### config.mk
export PLATFORM = ihp-sg13g2
export DESIGN_NAME = regfile_sb_flat
export DESIGN_NICKNAME = d
export VERILOG_FILES = /design/src/rtl/regfile_sb_if.sv /design/src/rtl/regfile_sb.sv /design/src/flat_wrapper.sv
export SDC_FILE = /design/constraint.sdc
export NUM_CORES = 2
export LEC_CHECK = 0
export BUFFER_PORTS_ARGS = -buffer_cell sg13g2_buf_4
export CAP_MARGIN = 20
export CORE_AREA = 22 22 626 629
export CTS_CLUSTER_DIAMETER = 150
export DETAILED_ROUTE_END_ITERATION = 16
export DIE_AREA = 0 0 648 651
export GPL_TIMING_DRIVEN = 0
export SLEW_MARGIN = 10
export SYNTH_ARGS = -nofsm -noshare
export SYNTH_HDL_FRONTEND = slang
export SYNTH_SLANG_ARGS = --single-unit
### constraint.sdc
create_clock -name clk -period 4.4 [get_ports clk]
set_input_delay 0 -clock clk [delete_from_list [all_inputs] [get_ports clk]]
set_output_delay 0 -clock clk [all_outputs]
set_load 0.01 [all_outputs]
### src/rtl/regfile_sb_if.sv
// Register file bus: read ports, writeback port, scoreboard reservation and pending count.
// Master = decode/issue + writeback side, slave = the register file.
interface regfile_sb_if #(
    parameter int unsigned DATA_W = 32,
    parameter int unsigned ADDR_W = 5,
    parameter int unsigned N_RD   = 2
);
    logic [N_RD*ADDR_W-1:0] rd_addr;
    logic [N_RD*DATA_W-1:0] rd_data;
    logic [N_RD-1:0]        rd_busy;
    logic                   we;
    logic [ADDR_W-1:0]      wa;
    logic [DATA_W-1:0]      wd;
    logic                   res_en;
    logic [ADDR_W-1:0]      res_addr;
    logic [ADDR_W:0]        pend_cnt;

    modport master (
        output rd_addr, we, wa, wd, res_en, res_addr,
        input  rd_data, rd_busy, pend_cnt
    );

    modport slave (
        input  rd_addr, we, wa, wd, res_en, res_addr,
        output rd_data, rd_busy, pend_cnt
    );
endinterface

### src/rtl/regfile_sb.sv
// Multi-read-port register file with a per-register pending-bit scoreboard.
// Reads are registered (1-cycle latency); register 0 is hardwired to zero when ZERO_REG=1.
// Optional macro REGFILE_BYPASS_EN: read ports forward same-edge write data and
// report post-edge pending state; undefined, reads always see pre-edge state.
module regfile_sb #(
    parameter int unsigned DATA_W   = 32,
    parameter int unsigned ADDR_W   = 5,
    parameter int unsigned N_RD     = 2,
    parameter int unsigned ZERO_REG = 1
) (
    input  logic          clk,
    input  logic          rst_n,
    regfile_sb_if.slave   bus
);
    localparam int unsigned DEPTH = 2**ADDR_W;
    localparam int unsigned CNT_W = ADDR_W + 1;

    logic [DATA_W-1:0]      regs [DEPTH];
    logic [DEPTH-1:0]       pend_q;
    logic [DEPTH-1:0]       pend_c;
    logic [CNT_W-1:0]       cnt_c;
    logic [CNT_W-1:0]       pend_cnt_q;
    logic [N_RD*DATA_W-1:0] rd_data_q;
    logic [N_RD-1:0]        rd_busy_q;
    logic [DATA_W-1:0]      rdat_c [N_RD];
    logic [N_RD-1:0]        rbusy_c;
    logic                   wr_ok_c;
    logic                   res_ok_c;

    // Writes and reserves aimed at the hardwired zero register are dropped
    assign wr_ok_c  = bus.we     && !((ZERO_REG != 0) && (bus.wa == '0));
    assign res_ok_c = bus.res_en && !((ZERO_REG != 0) && (bus.res_addr == '0));

    // Next pending vector: write clears first, a same-cycle reserve (newer producer) wins
    always_comb begin
        pend_c = pend_q;
        if (wr_ok_c) begin
            pend_c[bus.wa] = 1'b0;
        end
        if (res_ok_c) begin
            pend_c[bus.res_addr] = 1'b1;
        end
    end

    // Popcount of the next pending vector, registered alongside the bits
    always_comb begin
        cnt_c = '0;
        for (int unsigned i = 0; i < DEPTH; i++) begin
            cnt_c = cnt_c + CNT_W'(pend_c[i]);
        end
    end

    // Per-port read selection
    for (genvar g = 0; g < N_RD; g++) begin : g_rd
        logic [ADDR_W-1:0] ra;
        assign ra = bus.rd_addr[g*ADDR_W +: ADDR_W];
`ifdef REGFILE_BYPASS_EN
        assign rdat_c[g]  = (wr_ok_c && (bus.wa == ra)) ? bus.wd : regs[ra];
        assign rbusy_c[g] = pend_c[ra];
`else
        assign rdat_c[g]  = regs[ra];
        assign rbusy_c[g] = pend_q[ra];
`endif
    end

    // Register array write port
    always_ff @(posedge clk or negedge rst_n) begin
        if (!rst_n) begin
            for (int unsigned i = 0; i < DEPTH; i++) begin
                regs[i] <= '0;
            end
        end else if (wr_ok_c) begin
            regs[bus.wa] <= bus.wd;
        end
    end

    // Scoreboard bits and pending count
    always_ff @(posedge clk or negedge rst_n) begin
        if (!rst_n) begin
            pend_q     <= '0;
            pend_cnt_q <= '0;
        end else begin
            pend_q     <= pend_c;
            pend_cnt_q <= cnt_c;
        end
    end

    // Registered read data and busy flags
    always_ff @(posedge clk or negedge rst_n) begin
        if (!rst_n) begin
            rd_data_q <= '0;
            rd_busy_q <= '0;
        end else begin
            for (int unsigned i = 0; i < N_RD; i++) begin
                rd_data_q[i*DATA_W +: DATA_W] <= rdat_c[i];
            end
            rd_busy_q <= rbusy_c;
        end
    end

    assign bus.rd_data  = rd_data_q;
    assign bus.rd_busy  = rd_busy_q;
    assign bus.pend_cnt = pend_cnt_q;
endmodule
### src/flat_wrapper.sv
// flat-port wrapper written by rule: the top's interface ports become plain ports
module regfile_sb_flat 
#(
    parameter int unsigned DATA_W   = 32,
    parameter int unsigned ADDR_W   = 5,
    parameter int unsigned N_RD     = 2,
    parameter int unsigned ZERO_REG = 1
)
  (clk, rst_n, bus_rd_addr, bus_we, bus_wa, bus_wd, bus_res_en, bus_res_addr, bus_rd_data, bus_rd_busy, bus_pend_cnt);
  regfile_sb_if #(.DATA_W(DATA_W), .ADDR_W(ADDR_W), .N_RD(N_RD)) bus_i ();
  input  logic clk;
  input  logic rst_n;
  input wire logic [$bits(bus_i.rd_addr)-1:0] bus_rd_addr;
  input wire logic [$bits(bus_i.we)-1:0] bus_we;
  input wire logic [$bits(bus_i.wa)-1:0] bus_wa;
  input wire logic [$bits(bus_i.wd)-1:0] bus_wd;
  input wire logic [$bits(bus_i.res_en)-1:0] bus_res_en;
  input wire logic [$bits(bus_i.res_addr)-1:0] bus_res_addr;
  output wire logic [$bits(bus_i.rd_data)-1:0] bus_rd_data;
  output wire logic [$bits(bus_i.rd_busy)-1:0] bus_rd_busy;
  output wire logic [$bits(bus_i.pend_cnt)-1:0] bus_pend_cnt;
  assign bus_i.rd_addr = bus_rd_addr;
  assign bus_i.we = bus_we;
  assign bus_i.wa = bus_wa;
  assign bus_i.wd = bus_wd;
  assign bus_i.res_en = bus_res_en;
  assign bus_i.res_addr = bus_res_addr;
  assign bus_rd_data = bus_i.rd_data;
  assign bus_rd_busy = bus_i.rd_busy;
  assign bus_pend_cnt = bus_i.pend_cnt;
  regfile_sb #(.DATA_W(DATA_W), .ADDR_W(ADDR_W), .N_RD(N_RD), .ZERO_REG(ZERO_REG)) u_core (.clk(clk), .rst_n(rst_n), .bus(bus_i));
endmodule
==> metrics.md <==
| Metric | Value |
|---|---|
| Status | `finished, violations left` |
| Failing checks | `max-fanout violations` |
| Clock Pin Slew Worst Setup and Hold Paths | `0.03 ns` |
| First-pass GRT wire length | `463 mm` |
| Reg2reg path depth | `17` |
| DRC errors left | `0` |
| Worst setup margin | `0.640 ns` |
| Synthesized instance count | `3868` |
| # setup viols final | `0` |
| Maximum vdd ir drop | `0.0182 V` |
| Fillers | `22200` |
| Port Buffers | `77` |
| Core Rows | `160` |
| Fin cells | `4747` |
| Die area | `422000 µm²` |
| Critical Path AT | `4.03 ns` |
| CTS tree | `built` |
| Crit path kind | `in -> reg` |
| CTS Sinks | `1095` |
| Syn_area_per_cell | `27.2 µm²` |
| F_max | `266 MHz` |
| Crit-path cells | `dlygate4sd3_1 -> buf_8 -> buf_1 -> nor2b_1 -> buf_4 -> nand3_1 -> buf_1 -> nand2_1 -> o21ai_1 -> dlygate4sd3_1 -> buf_1 -> xnor2_1 -> xnor2_1 -> xor2_1 -> xor2_1 -> buf_8 -> nor3_1 -> nor4_2 -> o21ai_1 -> xnor2_1 -> o21ai_1 -> nand4_1 -> o21ai_1 -> a22oi_1` |
| Switching Power | `0.00753 W` |
| Dpl ws | `0.526 ns` |
| Initial core utilization | `0.288` |
| Cell Count Post-Placement | `4496` |
| Share of cells above drive strength 1 | `0.0696` |
| Worst Skew | `0.0237 ns` |
| Internal Power | `0.0264 W` |
| Final max-slew violation count | `0` |
| Root Buffer | `buf_16` |
| # H-tree levels | `5` |
| Start point of the worst hold path | `bus_res_addr[2]` |
| Initial antenna violation count | `16` |
| Post-synthesis sequential area ratio | `0.510` |
| Crit path max fanout | `8` |
| Worst slew margin | `0.593` |
| Fin crit share | `0.854` |
| Total wire length | `357 mm` |
| GPL Wtd Cong | `0.511` |
| Max Cap Viol | `0` |
| Core footprint | `365000 µm²` |
| Post-CTS Resized | `0` |
| Global Route Usage Sum | `0.105` |
| Slowest stage delay, CP | `0.40 ns` |
| Hold Path Cell Cnt | `5` |
| Commonest non-fill, non-tap cell in the layout | `mux2_1` |
| Largest net degree at the start of global routing | `17` |
| Synthesized cell area | `105000 µm²` |
| Final Hold Viols | `0` |
| Sequential fraction of design power | `0.507` |
| CTS buffer count | `187` |
| RSZ-0062 raised after global routing | `false` |
| Routed vias/inst | `8.79` |
| Routed via count | `41700` |
| Logic pwr share | `0.200` |
| Global route overflow | `0` |
| R2R setup slack | `1.26 ns` |
| Area Growth Syn to Fin | `14.1%` |
| Drt first pass iters | `7` |
| CP Capture Type | `register` |
| R2r endpoint | `u_core.bus.pend_cnt[4]` |
| Hold worst-path end | `u_core.pend_q[31]` |
| DRT iter0 DRCs | `4185` |
| Worst skew pair latency | `0.43 ns` |
| Most frequent cells in the layout | `1128 x mux2_1, 1095 x dfrbpq_1, 997 x buf_1` |
| Top Ports | `128` |
| Detail Placement HPWL | `277 mm` |
| Critical path startpoint category | `input port` |
| Max clock buf depth | `4` |
| Final #Nets | `4783` |
| Area of the multi-input gates | `47100 µm²` |
| Register area | `53600 µm²` |
| Reg-to-Reg Start | `u_core.pend_q[16]` |
| Yosys Warn Count | `1` |
| Tot Pwr | `0.0339 W` |
| Vias in the first global route | `41600` |
| Pins over their fanout limit | `1` |
| PwrDens | `283 nW/µm²` |
| Hold Crit Class | `in -> reg` |
| Yosys reg bits | `1095` |
| N_taps | `0` |
| Slew at the pin closest to its max-slew limit | `1.02 ns` |
| Sw Share | `0.222` |
| WP data required | `4.67 ns` |
| Die Y | `651 µm` |
| Cell repeated most along the worst path | `o21ai_1` |
| Critical path's slowest cell | `dlygate4sd3_1` |
| Wirelength per Cell | `75.3 µm` |
| Leak | `16300 nW` |
| Antenna-violating nets left | `0` |
| Part of the power in the clock network | `0.293` |
| Fin crit period | `3.76 ns` |
| Die W | `648 µm` |
| Syn_nets | `3924` |
| Netlist cell types | `34` |
-- critical path, delay by kind of cell --
| family | cells | cell delay [ns] |
|---|---|---|
| xor gates and xnor gates | 5 | 0.93 |
| and+or+nand+nor | 6 | 0.75 |
| AOI/OAI and AO/OA | 5 | 0.72 |
| buffers and inverters | 8 | 1.61 |
-- what timing repair did --
action | CTS | global route
endpoints found under the hold margin | 279 | 0
setup buffers | 0 | 0
hold buffers | 41 | 0
-- cells in the mapped netlist (all sizes together) --
master     n  area [µm²]
nand3     27         245
and2       9        81.6
a221oi    14         203
or3        1        12.7
mux4     572       21800
mux2    1128       20500
o21ai     46         417
or2        5        45.4
nand2b    17         154
nand3b     4        50.8
nor2      51         374
dfrbpq  1095       53600
a22oi     88         955
or4        2        29.0
a21oi     39         354
nor2b     25         241
inv       93         506
and4       1        14.5
nor4       3        54.4
nor3      23         209
buf      491        3850
xnor2     37         537
tielo      1        7.26
xor2      17         247
nand2     64         468
a21o       7        88.9
nand4      8        87.1
-- sequential cells by signal, summed over array words and instances, names as in the netlist --
name and cells:
u_core.bus.rd_data 64, u_core.pend_q 31, u_core.bus.pend_cnt 6, u_core.bus.rd_busy 2, u_core.regs 992
-- worst max path at each step --
| stage | cells past startpoint | from | endpoint | slack, ns |
|---|---|---|---|---|
| CTS | 24 | bus_wa[3] | u_core.bus.pend_cnt[3] | 0.71 |
| global placement | 1 | rst_n | u_core.regs[99] | -3.76 |
| detailed placement | 9 | bus_rd_addr[9] | u_core.bus.rd_data[50] | 0.53 |
| finish | 24 | bus_wa[3] | u_core.bus.pend_cnt[4] | 0.64 |
| floorplan | 22 | bus_wa[0] | u_core.bus.pend_cnt[3] | 1.80 |
| global route | 24 | bus_wa[3] | u_core.bus.pend_cnt[3] | 0.32 |
-- cell type report --
type / instances / area share
Buffer: 491 / 0.0321
Clock inverter: 1 / 0.0000454
Clock buffer: 199 / 0.0750
Sequential cell: 1095 / 0.447
Antenna cell: 9 / 0.000408
Timing Repair Buffer: 670 / 0.0484
Inverter: 93 / 0.00422
Multi-Input combinational cell: 2188 / 0.393
Tie cell: 1 / 0.0000605
-- power by group through the flow --
stage,Clock (W),Combinational [W],Sequential (W)
finish,0.00995,0.00677,0.0172
global placement,0,0.00652,0.0176
detailed placement,0,0.00667,0.0172
floorplan,0,0.00475,0.0169
CTS,0.00983,0.00675,0.0172
global route,0.0102,0.00723,0.0173
-- stage by stage --
step,instance area (µm²),utilization,TNS [ns],hold slack (ns)
after floorplan,105000,-,0,0.0970
after global placement,106000,0.291,-2992.36,0.229
after detailed placement,110000,0.302,0,0.227
after CTS,120000,0.328,0,0.00165
after global routing,120000,0.329,0,0.0212
final,120000,0.329,0,0.0609
-- metal layers --
layer / routed length [µm] / track usage / part of all wire
Metal2: 153000 / 0.222 / 0.43
Metal3: 172000 / 0.184 / 0.48
Metal5: 5350 / 0.00481 / 0.015
Metal4: 27500 / 0.0146 / 0.077
-- logic make-up after synthesis --
kind of cell,synth area share
muxes,0.402
DFF,0.510
buffers and inverters,0.0415
and+or+nand+nor,0.0197
AOI/OAI and AO/OA,0.0192
xor gates and xnor gates,0.00746
other,0.0000690
(Power assumes the default switching activity.)
